--- src/rtl/code_loader_pkg.sv ---
// Shared definitions for the codemem program loader: state encodings and
// the instruction/beat widths used by codemem and fetch.
package code_loader_pkg;

   localparam int INST_WIDTH = 64;
   localparam int BEAT_WIDTH = 32;

   localparam logic [1:0] LDR_IDLE  = 2'd0;
   localparam logic [1:0] LDR_LOAD  = 2'd1;
   localparam logic [1:0] LDR_DRAIN = 2'd2;

endpackage

--- src/rtl/code_loader.sv ---
// Packs 32-bit program beats into 64-bit instructions and writes them
// sequentially into codemem from address 0 while the CPU is idle.
module code_loader
   import code_loader_pkg::*;
#(
   parameter int ADDR_WIDTH = 10,
   parameter int DATA_WIDTH = INST_WIDTH,
   parameter int IN_WIDTH   = BEAT_WIDTH
) (
   input  logic                  clk,
   input  logic                  rst_n,
   input  logic                  load_start,
   input  logic                  cpu_idle,
   input  logic [IN_WIDTH-1:0]   s_data,
   input  logic                  s_valid,
   input  logic                  s_last,
   output logic                  s_ready,
   output logic [ADDR_WIDTH-1:0] wr_addr,
   output logic [DATA_WIDTH-1:0] wr_data,
   output logic                  wr_en,
   output logic [ADDR_WIDTH:0]   inst_count,
   output logic                  load_busy,
   output logic                  load_done,
   output logic                  load_err
);

   logic [1:0]            state;
   logic [ADDR_WIDTH-1:0] addr;
   logic                  half;
   logic [IN_WIDTH-1:0]   hi;
   logic                  accept;
   logic [ADDR_WIDTH:0]   addr_p1;

   assign s_ready   = (state == LDR_LOAD) || (state == LDR_DRAIN);
   assign load_busy = (state == LDR_LOAD);
   assign accept    = s_valid & s_ready;
   assign addr_p1   = {1'b0, addr} + 1'b1;

   always_ff @(posedge clk or negedge rst_n) begin
      if (!rst_n) begin
         state      <= LDR_IDLE;
         addr       <= '0;
         half       <= 1'b0;
         hi         <= '0;
         wr_en      <= 1'b0;
         wr_addr    <= '0;
         wr_data    <= '0;
         inst_count <= '0;
         load_done  <= 1'b0;
         load_err   <= 1'b0;
      end else begin
         wr_en <= 1'b0;
         case (state)
            LDR_IDLE: begin
               if (load_start && cpu_idle) begin
                  state      <= LDR_LOAD;
                  addr       <= '0;
                  half       <= 1'b0;
                  inst_count <= '0;
                  load_done  <= 1'b0;
                  load_err   <= 1'b0;
               end
            end
            LDR_LOAD: begin
               if (!cpu_idle) begin
                  // CPU resumed fetching: abandon the load, keep what was written
                  load_err   <= 1'b1;
                  inst_count <= {1'b0, addr};
                  half       <= 1'b0;
                  state      <= (accept && s_last) ? LDR_IDLE : LDR_DRAIN;
               end else if (accept) begin
                  if (!half) begin
                     hi   <= s_data;
                     half <= 1'b1;
                     if (s_last) begin
                        load_err <= 1'b1;
                        half     <= 1'b0;
                        state    <= LDR_IDLE;
                     end
                  end else begin
                     wr_en   <= 1'b1;
                     wr_addr <= addr;
                     wr_data <= {hi, s_data};
                     half    <= 1'b0;
                     if (s_last) begin
                        inst_count <= addr_p1;
                        load_done  <= 1'b1;
                        state      <= LDR_IDLE;
                     end else if (&addr) begin
                        // memory full with beats still pending; addr must not wrap
                        inst_count <= addr_p1;
                        load_err   <= 1'b1;
                        state      <= LDR_DRAIN;
                     end else begin
                        addr <= addr + 1'b1;
                     end
                  end
               end
            end
            LDR_DRAIN: begin
               if (accept && s_last) state <= LDR_IDLE;
            end
            default: state <= LDR_IDLE;
         endcase
      end
   end

endmodule

--- config.mk ---
export PLATFORM = ihp-sg13g2
export DESIGN_NAME = code_loader
export DESIGN_NICKNAME = d
export VERILOG_FILES = /design/src/rtl/code_loader_pkg.sv /design/src/rtl/code_loader.sv
export SDC_FILE = /design/constraint.sdc
export NUM_CORES = 1
export LEC_CHECK = 0
export CORE_MARGIN = 22
export CORE_UTILIZATION = 60
export CTS_BUF_LIST = sg13g2_buf_16
export DETAILED_ROUTE_END_ITERATION = 8
export DONT_BUFFER_PORTS = 1
export PLACE_DENSITY = 0.78
export SKIP_LAST_GASP = 1
export SYNTH_ARGS = -nofsm -noshare
export SYNTH_HDL_FRONTEND = slang
export SYNTH_SLANG_ARGS = --single-unit
--- constraint.sdc ---
create_clock -name clk -period 2.09 [get_ports clk]
set_input_delay 0.418 -clock clk [delete_from_list [all_inputs] [get_ports clk]]
set_output_delay 0.418 -clock clk [all_outputs]
set_load 0.1 [all_outputs]
### After elaboration in Yosys (flattened, before gate mapping)

Cells that the tools add are included.

| word-level totals | value |
|---|---|
| bits in registers | 133 |
| latch bits | 0 |
| memory bits (writable) | 0 |
| bits in read-only memories | 0 |
| input port bits | 38 |
| output and inout port bits | 90 |
| logic and storage cells | 88 |
| memories | 0 |

| cells by class | value |
|---|---|
| add/subtract/negate cells | 2 |
| multiply operators | 0 |
| div/mod/pow operators | 0 |
| order comparisons | 0 |
| equality and inequality tests | 15 |
| shift operators | 0 |
| multiplexer cells | 45 |
| bitwise operators | 2 |
| reductions and logical operators | 14 |

Operators by type and width:

| operator | count |
|---|---|
| two-way mux 11 bit | 6 |
| two-way mux 10 bit | 6 |
| case mux 11 bit (2 select lines) | 1 |
| case mux 10 bit (2 select lines) | 1 |
| two-way mux 1 bit | 18 |
| two-way mux 2 bit | 9 |
| AND reduction 6 bit | 2 |
| adder 10 x 1 -> 11 bit (second input constant) | 1 |
| adder 10 x 1 -> 10 bit (second input constant) | 1 |
| != test 2 bit (second input constant) | 5 |
| AND reduction 10 bit | 1 |
| AND reduction 5 bit | 2 |
| != test 4 x 3 -> 1 bit (second input constant) | 2 |
| AND reduction 4 bit | 2 |
| AND reduction 7 bit | 1 |
| != test 2 x 1 -> 1 bit (second input constant) | 3 |
| != test 3 x 2 -> 1 bit (second input constant) | 2 |
| case mux 1 bit (2 select lines) | 3 |
| case mux 2 bit (3 select lines) | 1 |
| != test 4 bit (second input constant) | 1 |
| AND reduction 3 bit | 1 |
| equality test 2 x 1 -> 1 bit (second input constant) | 1 |
| equality test 2 bit (second input constant) | 1 |
| logical AND 1 bit | 2 |
| 5 further kinds | 5 |

### Longest topological paths before layout

Gate-level depths: netlist (run 1).

| depth | value |
|---|---|
| depth in word-level cells | 7 |
| gate-level depth with buffers | 10 |
| mapped depth without buffers | 6 |

### Least setup slack after synthesis (run 1)

Ideal clock, no wire load.

| timing path | value |
|---|---|
| path type | register -> output |
| start point | register state[1] |
| end point | output port s_ready |
| data arrival time | 1.094 ns |
| data required time | 1.672 ns |
| path slack | 0.578 ns |
| cell stages (with the launch flop) | 6 |
| cells stage by stage | dfrbpq_1 -> buf_2 -> nand2b_1 -> buf_1 -> buf_1 -> nand2_1 |

| between the ends | value |
|---|---|
| longest elaborated chain between the ends | 2 |

Ends and longest elaborated chain:

| what | line | text |
|---|---|---|
| start: declaration | code_loader.sv:27 | `logic [1:0] state;` |
| start signal: assignment | code_loader.sv:70 | `state <= (accept && s_last) ? LDR_IDLE : LDR_DRAIN;` |
| equality test 2 x 1 -> 1 bit or equality test 2 bit (tied branches) | code_loader.sv:34 | `assign s_ready = (state == LDR_LOAD) \|\| (state == LDR_DRAIN);` |
| logical OR 1 bit * | code_loader.sv:34 |  |
| end: declaration | code_loader.sv:17 | `output logic s_ready,` |

Every way passes the cells marked *; elsewhere a longest branch is shown, timed or not.

### Final worst setup path (run 1)

| timing path | value |
|---|---|
| start point | register state[1] |
| end point | output port load_busy |

| between the ends | value |
|---|---|
| longest elaborated chain between the ends | 1 |

Ends and longest elaborated chain:

| what | line | text |
|---|---|---|
| equality test 2 x 1 -> 1 bit | code_loader.sv:35 | `assign load_busy = (state == LDR_LOAD);` |
| end: declaration | code_loader.sv:22 | `output logic load_busy,` |

No other way between the ends.

==> impl_metrics.json, run 1 <==
{
  "cts_max_path_buffers": 3,
  "min_to": "state[1]",
  "synth_cell_types": 28,
  "hp-start": "s_valid",
  "synthXorXnorAreaFrac_pct": 1.29,
  "powerDensity_nw_per_um2": 878,
  "failed_checks": "fanout limit",
  "diodes": 0,
  "r2r-start": "state[0]",
  "numCtsBuffers": 49,
  "start_util_pct": 60.8,
  "slew_headroom_pct": 77.3,
  "critPathKind": "reg2out",
  "finalWirelength_mm": 18.6,
  "portBuffers": 0,
  "crit_path_end_kind": "primary output",
  "cp_slowest_cell": "inv_1",
  "path_cells": "nand2b_1 > buf_1 > inv_1",
  "track_usage_pct": 8.27,
  "layout_common_cells": "dfrbpq_1 (133), mux2_1 (102), buf_16 (49)",
  "ys_ff_latch": 133,
  "grt_pass1_vias": 3634,
  "htree_levels": 5,
  "dieArea_um2": 30300,
  "regToRegEndpoint": "wr_data[19]",
  "post-place-cells": 421,
  "required_ns": 1.67,
  "fmax_ghz": 0.595,
  "use_metal4_pct": 0,
  "area_growth_pct": 21.5,
  "clk_latency_ns": 0.28,
  "cap_violations": 0,
  "post_drt_wl_per_cell_um": 39.1,
  "vias_per_cell": 7.13,
  "critPathLaunchType": "flip-flop",
  "layout.cells.non_filler": 475,
  "ant_nets": 0,
  "drc_errors": 0,
  "cts_setup_buffers": 0,
  "setup_violations": 0,
  "syn_nets": 463,
  "first_pass_iters": 4,
  "synth_comb_area_leader": "multiplexers",
  "yosysSeqAreaShare_pct": 64.3,
  "clock_skew_ns": 0.00859,
  "p_leak_nw": 398,
  "rsz0062_at_grt": "no",
  "syn_avg_cell_area_um2": 23.8,
  "nWellTaps": 0,
  "final_common_cell": "dfrbpq_1",
  "grt_max_degree": 134,
  "antenna_found_initial": 0,
  "cts.sinks": 133,
  "die_w_um": 174,
  "worst_r2r_path_depth": 6,
  "vdd_drop_max_mv": 13.8,
  "final.setup.tns_ns": 0,
  "arrival_ns": 1.26,
  "finalMaxSlewViolations": 0,
  "hold_path_class": "in2reg",
  "coreArea_um2": 16700,
  "grt_pass1_wl_mm": 28.2,
  "gp_congestion": 0.546,
  "grtUsagemetal3_pct": 13.1,
  "drt-initial-drc-count": 288,
  "synth_compound_area_share_pct": 5.19,
  "yosys.area_share.simple_pct": 7.34,
  "nets": 510,
  "layout-drive-gt1-share_pct": 11.6,
  "preCtsSetupSlack_ns": 0.329,
  "tightest_slew_ns": 0.570,
  "worst_slack_ns": 0.408,
  "syn_area_um2": 10100,
  "hpwl_mm": 12.4,
  "fp.dieH_um": 174,
  "busiest_layer": "Metal2",
  "cts-resized-gates": 0,
  "overflow": 0,
  "netlist_instances": 425,
  "clk_pin_slew_ns": 0.02,
  "fanout_violations": 1,
  "row_count": 34,
  "finalCritPeriodShare_pct": 80.5,
  "cts_tree": "done",
  "status": "finished with violations",
  "cts_root_buf": "buf_16",
  "hold_viol_final": 0,
  "boundaryPins": 128,
  "finish.utilization_pct": 73.9,
  "vias": 3386,
  "synth_warnings": 1,
  "crit_fanout": 8,
  "hold_buffers": 0,
  "synth_flop_cell": "dfrbpq_1",
  "muxShareOfSynthArea_pct": 18.3,
  "worst_hold_path.num_cells": 1,
  "worst-r2r-setup-slack_ns": 0.47,
  "metal2_usage_pct": 20.8,
  "period_needed_ns": 1.68,
  "cpPeakStageDelay_ns": 0.45
}
## synthesized netlist by cell type (6+ instances only)
cell | number | area share, %
dfrbpq_1 | 133 | 64
mux2_1 | 102 | 18
o21ai_1 | 23 | 2.1
nand2_1 | 19 | 1.4
buf_2 | 17 | 1.5
nor3_1 | 17 | 1.5
nor2_1 | 14 | 1.0
buf_1 | 13 | 0.93
inv_1 | 13 | 0.70
a21oi_1 | 11 | 0.99
a21o_1 | 10 | 1.3
a22oi_1 | 7 | 0.75
nand2b_1 | 7 | 0.63
xnor2_1 | 7 | 1.0
nand3_1 | 6 | 0.54
## state kept, by name (all words and copies together) (netlist names)
register	flops
wr_data	64
hi	32
inst_count	11
addr	10
wr_addr	10
state	2
half	1
load_done	1
load_err	1
wr_en	1
## power by group
group	internal, W	switching [W]	total (W)
clock network	0.00340	0.00113	0.00452
registers	0.00434	0.00129	0.00563
logic	0.000357	0.000295	0.000652
total	0.00810	0.00271	0.0108
## metrics by stage
stage / cell area [um^2] / hold slack (ns) / power, W
after detailed placement: 10100 / 0.305 / 0.00629
after global placement: 10100 / 0.301 / 0.00626
after CTS: 12300 / 0.215 / 0.0108
final: 12300 / 0.226 / 0.0108
after floorplan: 10100 / 0.289 / 0.00610
after global routing: 12300 / 0.219 / 0.0111
## routing by layer
metal | vias up | routed length, um
Metal5 | - | 4
Metal1 | 1682 | -
Metal2 | 1638 | 9810
Metal3 | 64 | 8520
Metal4 | 2 | 258
## worst max-delay path by stage
stage | start | endpoint | slack [ns] | cells past startpoint
after floorplan | state[1] | s_ready | 0.58 | 5
after global placement | cpu_idle | wr_data[23] | 0.42 | 6
after detailed placement | cpu_idle | wr_data[23] | 0.33 | 6
after CTS | state[0] | load_busy | 0.40 | 3
after global routing | state[1] | load_busy | 0.32 | 3
final | state[1] | load_busy | 0.41 | 3
## critical path, delay by kind of cell (launching register included)
family / cells / cell delay (ns)
buffers and inverters: 2 / 0.61
flip-flops: 1 / 0.22
AND/OR/NAND/NOR: 1 / 0.15
## final cells by class
type                            count  area (um^2)
Clock inverter                      5         27.2
Multi-Input combinational cell    246         3250
Clock buffer                       49         2220
Fill cell                         589         4340
Timing Repair Buffer               29          225
Sequential cell                   133         6520
Inverter                           13         70.8
## cell families (layout without fill, tap and decap cells)
kind of cell	Yosys count	in the layout
DFF	133	133
AOI/OAI and AO/OA	52	52
buffers and inverters	46	96
and+or+nand+nor	83	83
muxes	102	102
xor gates and xnor gates	9	9
No activity file was read; power rests on OpenSTA's default activity.
==> run 2: changes to the inputs <==
==> constraint.sdc (replaced) <==
create_clock -name clk -period 1.6 [get_ports clk]
set_input_delay 0.32 -clock clk [delete_from_list [all_inputs] [get_ports clk]]
set_output_delay 0.32 -clock clk [all_outputs]
set_load 0.1 [all_outputs]
==> run 2 against run 1 <==
  * The run still ends with fanout limit unresolved
  * Core utilization increased by 0.41 points
  * Die area did not move
  * Clock power increased by 31%
  * Hold slack worse by 0.090 ns
  * First-iteration DRC count decreased by 17%
  * Worst setup slack got worse by 0.23 ns
  * Non-clock buffer count increased by 7
  * Clock-buffer cell count stayed put
  * Clock skew fell by 0.0025 ns
  * Critical path type is now reg2reg
==> impl_metrics.json, run 2 (same netlist as run 1, synthesis figures left out) <==
{
  "drt-initial-drc-count": 240,
  "overflow": 0,
  "critPathLaunchType": "flip-flop",
  "numCtsBuffers": 49,
  "vias": 3408,
  "area.sequential_um2": 6520,
  "layout_common_cells": "dfrbpq_1 (133), mux2_1 (102), buf_16 (49)",
  "portBuffers": 0,
  "top_regs": "wr_data x64, hi x32, inst_count x11",
  "layout-drive-gt1-share_pct": 12.2,
  "area_growth_pct": 22.2,
  "finish.utilization_pct": 74.3,
  "critPathKind": "reg2reg",
  "row_count": 34,
  "worst_r2r_path_depth": 7,
  "vdd_drop_max_mv": 6.09,
  "hpwl_mm": 12.7,
  "rsz0062_at_grt": "no",
  "cts_root_buf": "buf_16",
  "crit_path_end_kind": "flip-flop",
  "required_ns": 1.75,
  "hold_viol_final": 0,
  "p_leak_nw": 396,
  "cts_tree": "done",
  "grt_max_degree": 134,
  "regMostFlops": "wr_data",
  "timing.critical_path.buf_inv": 2,
  "status": "finished with violations",
  "post_drt_wl_per_cell_um": 39.9,
  "min_to": "state[1]",
  "arrival_ns": 1.58,
  "crit_fanout": 6,
  "clk_latency_ns": 0.28,
  "powerDensity_nw_per_um2": 1140,
  "final_common_cell": "dfrbpq_1",
  "nets": 517,
  "diodes": 0,
  "ant_nets": 0,
  "worst-r2r-setup-slack_ns": 0.18,
  "path_cells": "nand4_1 > buf_1 > buf_1 > nor4_1 > a21oi_1 > o21ai_1 > o21ai_1",
  "tightest_slew_ns": 0.484,
  "first_pass_iters": 4,
  "clk_pin_slew_ns": 0.02,
  "failed_checks": "fanout limit",
  "grt_pass1_vias": 3615,
  "gp_congestion": 0.541,
  "cp_top_family": "simple AND/OR/NAND/NOR gates",
  "regToRegEndpoint": "addr[7]",
  "grt_pass1_wl_mm": 29.2,
  "finalWirelength_mm": 19.2,
  "drc_errors": 0,
  "cpPeakStageDelay_ns": 0.29,
  "start_util_pct": 60.8,
  "finalCritPeriodShare_pct": 88.9,
  "fanout_violations": 1,
  "hold_buffers": 0,
  "r2r-start": "addr[3]",
  "cts-resized-gates": 0,
  "boundaryPins": 128,
  "cp_slowest_cell": "nor4_1",
  "cts_setup_buffers": 0,
  "nWellTaps": 0,
  "nFillCells": 583,
  "worst_hold_path.num_cells": 1,
  "final.setup.tns_ns": 0,
  "die_w_um": 174,
  "dieArea_um2": 30300,
  "fp.dieH_um": 174,
  "period_needed_ns": 1.42,
  "cap_violations": 0,
  "vias_per_cell": 7.07,
  "hold_path_class": "in2reg",
  "hp-start": "s_valid",
  "cts_max_path_buffers": 3,
  "cts.sinks": 133,
  "finalMaxSlewViolations": 0,
  "coreArea_um2": 16700,
  "setup_violations": 0,
  "slew_headroom_pct": 80.7,
  "htree_levels": 5,
  "largest_reg_flops": 64,
  "track_usage_pct": 8.66,
  "clock_skew_ns": 0.00614,
  "multi_input_area_um2": 3250,
  "antenna_found_initial": 0,
  "fmax_ghz": 0.703
}
run 2: cell type report:
cell class	instances	area share (%)
Sequential cell	133	52.6
Multi-Input combinational cell	246	26.3
Clock buffer	49	18.0
Timing Repair Buffer	36	2.37
Inverter	13	0.572
Clock inverter	5	0.220
run 2: layer usage:
layer	track usage (%)	vias to the layer above	routed length [um]
Metal5	0	-	0
Metal4	0	0	358
Metal3	13.4	65	8710
Metal2	22.2	1632	10200
Metal1	-	1711	-
run 2: how the worst max path moves through the flow:
stage               cells past startpoint     start     endpoint
global route                            7   addr[3]      addr[7]
finish                                  7   addr[3]      addr[7]
CTS                                     4  state[0]      s_ready
detailed placement                      6   s_valid  wr_data[14]
floorplan                               5  state[1]      s_ready
global placement                        6  cpu_idle       hi[29]
run 2: per-stage QoR:
stage                     setup WS (ns)  cell area [um^2]  hold slack [ns]  std cells  power (W)
after global placement            0.193             10100            0.301        428    0.00820
after CTS                         0.194             12400            0.128        482     0.0142
after global routing             0.0896             12400            0.137        482     0.0145
final                             0.178             12400            0.136        482     0.0142
after detailed placement          0.177             10100            0.303        428    0.00825
after floorplan                   0.186             10100            0.289        425    0.00797
run 2: where the power goes:
part / internal [W] / total, W / switching [W]
Sequential: 0.00568 / 0.00733 / 0.00165
Combinational: 0.000483 / 0.000918 / 0.000436
Clock: 0.00444 / 0.00590 / 0.00147
==> run 3: changes to the inputs <==
--- a/config.mk
+++ b/config.mk
@@ -5,12 +5,12 @@
 export SDC_FILE = /design/constraint.sdc
 export NUM_CORES = 1
 export LEC_CHECK = 0
+export BUFFER_PORTS_ARGS = -buffer_cell sg13g2_buf_2
 export CORE_MARGIN = 22
-export CORE_UTILIZATION = 60
+export CORE_UTILIZATION = 54
 export CTS_BUF_LIST = sg13g2_buf_16
 export DETAILED_ROUTE_END_ITERATION = 8
-export DONT_BUFFER_PORTS = 1
-export PLACE_DENSITY = 0.78
+export PLACE_DENSITY = 0.79
 export SKIP_LAST_GASP = 1
 export SYNTH_ARGS = -nofsm -noshare
 export SYNTH_HDL_FRONTEND = slang
==> run 3 against run 2 <==
  * The run still ends with fanout limit unresolved
  * Maximum frequency increased by 1.5%
  * First-iteration DRC count decreased by 19%
  * Combinational power increased to 2.9 times the previous value
  * Largest cell class unchanged
  * Sequential share of layout area decreased by 5.4 points
==> impl_metrics.json, run 3 (same netlist as run 1, synthesis figures left out) <==
{
  "regMostFlops": "wr_data",
  "vias": 3907,
  "hold_buffers": 0,
  "finish.utilization_pct": 74.2,
  "largest_reg_flops": 64,
  "cts.sinks": 133,
  "grt_pass1_vias": 4297,
  "hpwl_mm": 14.9,
  "drt-initial-drc-count": 195,
  "overflow": 0,
  "gp_congestion": 0.549,
  "finalWirelength_mm": 20.6,
  "numCtsBuffers": 49,
  "arrival_ns": 1.56,
  "vdd_drop_max_mv": 7.61,
  "start_util_pct": 54.4,
  "clock_skew_ns": 0.00998,
  "crit_path_end_kind": "flip-flop",
  "portBuffers": 127,
  "rsz0062_at_grt": "no",
  "critPathKind": "reg2reg",
  "fp.dieH_um": 181,
  "track_usage_pct": 8.61,
  "nWellTaps": 0,
  "hold_path_class": "in2reg",
  "area_growth_pct": 36.3,
  "status": "finished with violations",
  "clk_pin_slew_ns": 0.02,
  "crit_fanout": 6,
  "cts_setup_buffers": 0,
  "cts-resized-gates": 0,
  "cap_violations": 0,
  "layout_common_cells": "dfrbpq_1 (133), buf_2 (131), mux2_1 (102)",
  "layout-drive-gt1-share_pct": 29.0,
  "setup_violations": 0,
  "diodes": 0,
  "die_w_um": 181,
  "period_needed_ns": 1.40,
  "critPathLaunchType": "flip-flop",
  "coreArea_um2": 18600,
  "nFillCells": 722,
  "final_common_cell": "dfrbpq_1",
  "cts_root_buf": "buf_16",
  "nets": 677,
  "cts_tree": "done",
  "fanout_violations": 1,
  "powerDensity_nw_per_um2": 1050,
  "grt_max_degree": 17,
  "tightest_slew_ns": 0.294,
  "finalCritPeriodShare_pct": 87.6,
  "first_pass_iters": 4,
  "cts_max_path_buffers": 3,
  "dieArea_um2": 32700,
  "final.setup.tns_ns": 0,
  "ant_nets": 0,
  "htree_levels": 5,
  "finalMaxSlewViolations": 0,
  "top_regs": "wr_data x64, hi x32, inst_count x11",
  "p_leak_nw": 439,
  "clk_latency_ns": 0.28,
  "grt_pass1_wl_mm": 31.8,
  "required_ns": 1.76,
  "vias_per_cell": 6.09,
  "post_drt_wl_per_cell_um": 32.0,
  "fmax_ghz": 0.714,
  "row_count": 36,
  "slew_headroom_pct": 88.3,
  "failed_checks": "fanout limit",
  "antenna_found_initial": 0,
  "drc_errors": 0,
  "hold_viol_final": 0,
  "boundaryPins": 128
}
-- run 3: changes by cell type in the layout (fill, tap and decap cells not counted) --
| cell | delta |
|---|---|
| buf_2 | +125 |
| buf_4 | -1 |
| buf_1 | +33 |
| buf_8 | +3 |
-- run 3: cell type report --
| class | count | area (um^2) | area share, % |
|---|---|---|---|
| Clock buffer | 49 | 2220 | 16.1 |
| Clock inverter | 5 | 27.2 | 0.197 |
| Inverter | 13 | 70.8 | 0.512 |
| Multi-Input combinational cell | 246 | 3250 | 23.5 |
| Sequential cell | 133 | 6520 | 47.2 |
| Timing Repair Buffer | 196 | 1720 | 12.5 |
-- run 3: report_power, final --
group / internal, W / switching (W)
sequential: 0.00567 / 0.000302
combinational: 0.000720 / 0.00190
clock: 0.00444 / 0.00147
total: 0.0108 / 0.00368
-- run 3: critical path, stage by stage (launching register included) --
cell and delay (ns):
dfrbpq_1 0.19, nand4_1 0.20, buf_1 0.17, buf_1 0.13, nor4_1 0.29, a21oi_1 0.13
o21ai_1 0.10, o21ai_1 0.05
-- run 3: final timing paths --
| kind | startpoint | end | slack (ns) | cells past startpoint |
|---|---|---|---|---|
| max | addr[2] | addr[7] | 0.20 | 7 |
| min | s_data[15] | wr_data[15] | 0.24 | 2 |
| max reg2reg | addr[2] | addr[7] | 0.20 | 7 |
| min reg2reg | wr_addr[2] | wr_addr[2] | 0.28 | 2 |
| max in group asynchronous | rst_n | inst_count[0] | 0.76 | 3 |
| min in group asynchronous | rst_n | inst_count[3] | 0.42 | 2 |
-- run 3: metrics by stage --
step                      area (um^2)  setup slack, ns  hold WS (ns)  instances  power [W]
after floorplan                 10100            0.186         0.289        425    0.00797
after CTS                       13800            0.220         0.216        642     0.0146
after global placement          11600            0.127         0.273        588    0.00855
after detailed placement        11600            0.103         0.280        588    0.00861
after global routing            13800           0.0836         0.217        642     0.0149
final                           13800            0.199         0.238        642     0.0145
-- run 3: metal layers --
metal,wire [um],vias to the layer above,GRT usage [%]
Metal1,-,2027,-
Metal2,11200,1835,21.7
Metal3,9190,45,13.6
Metal4,176,0,0
Metal5,0,-,0
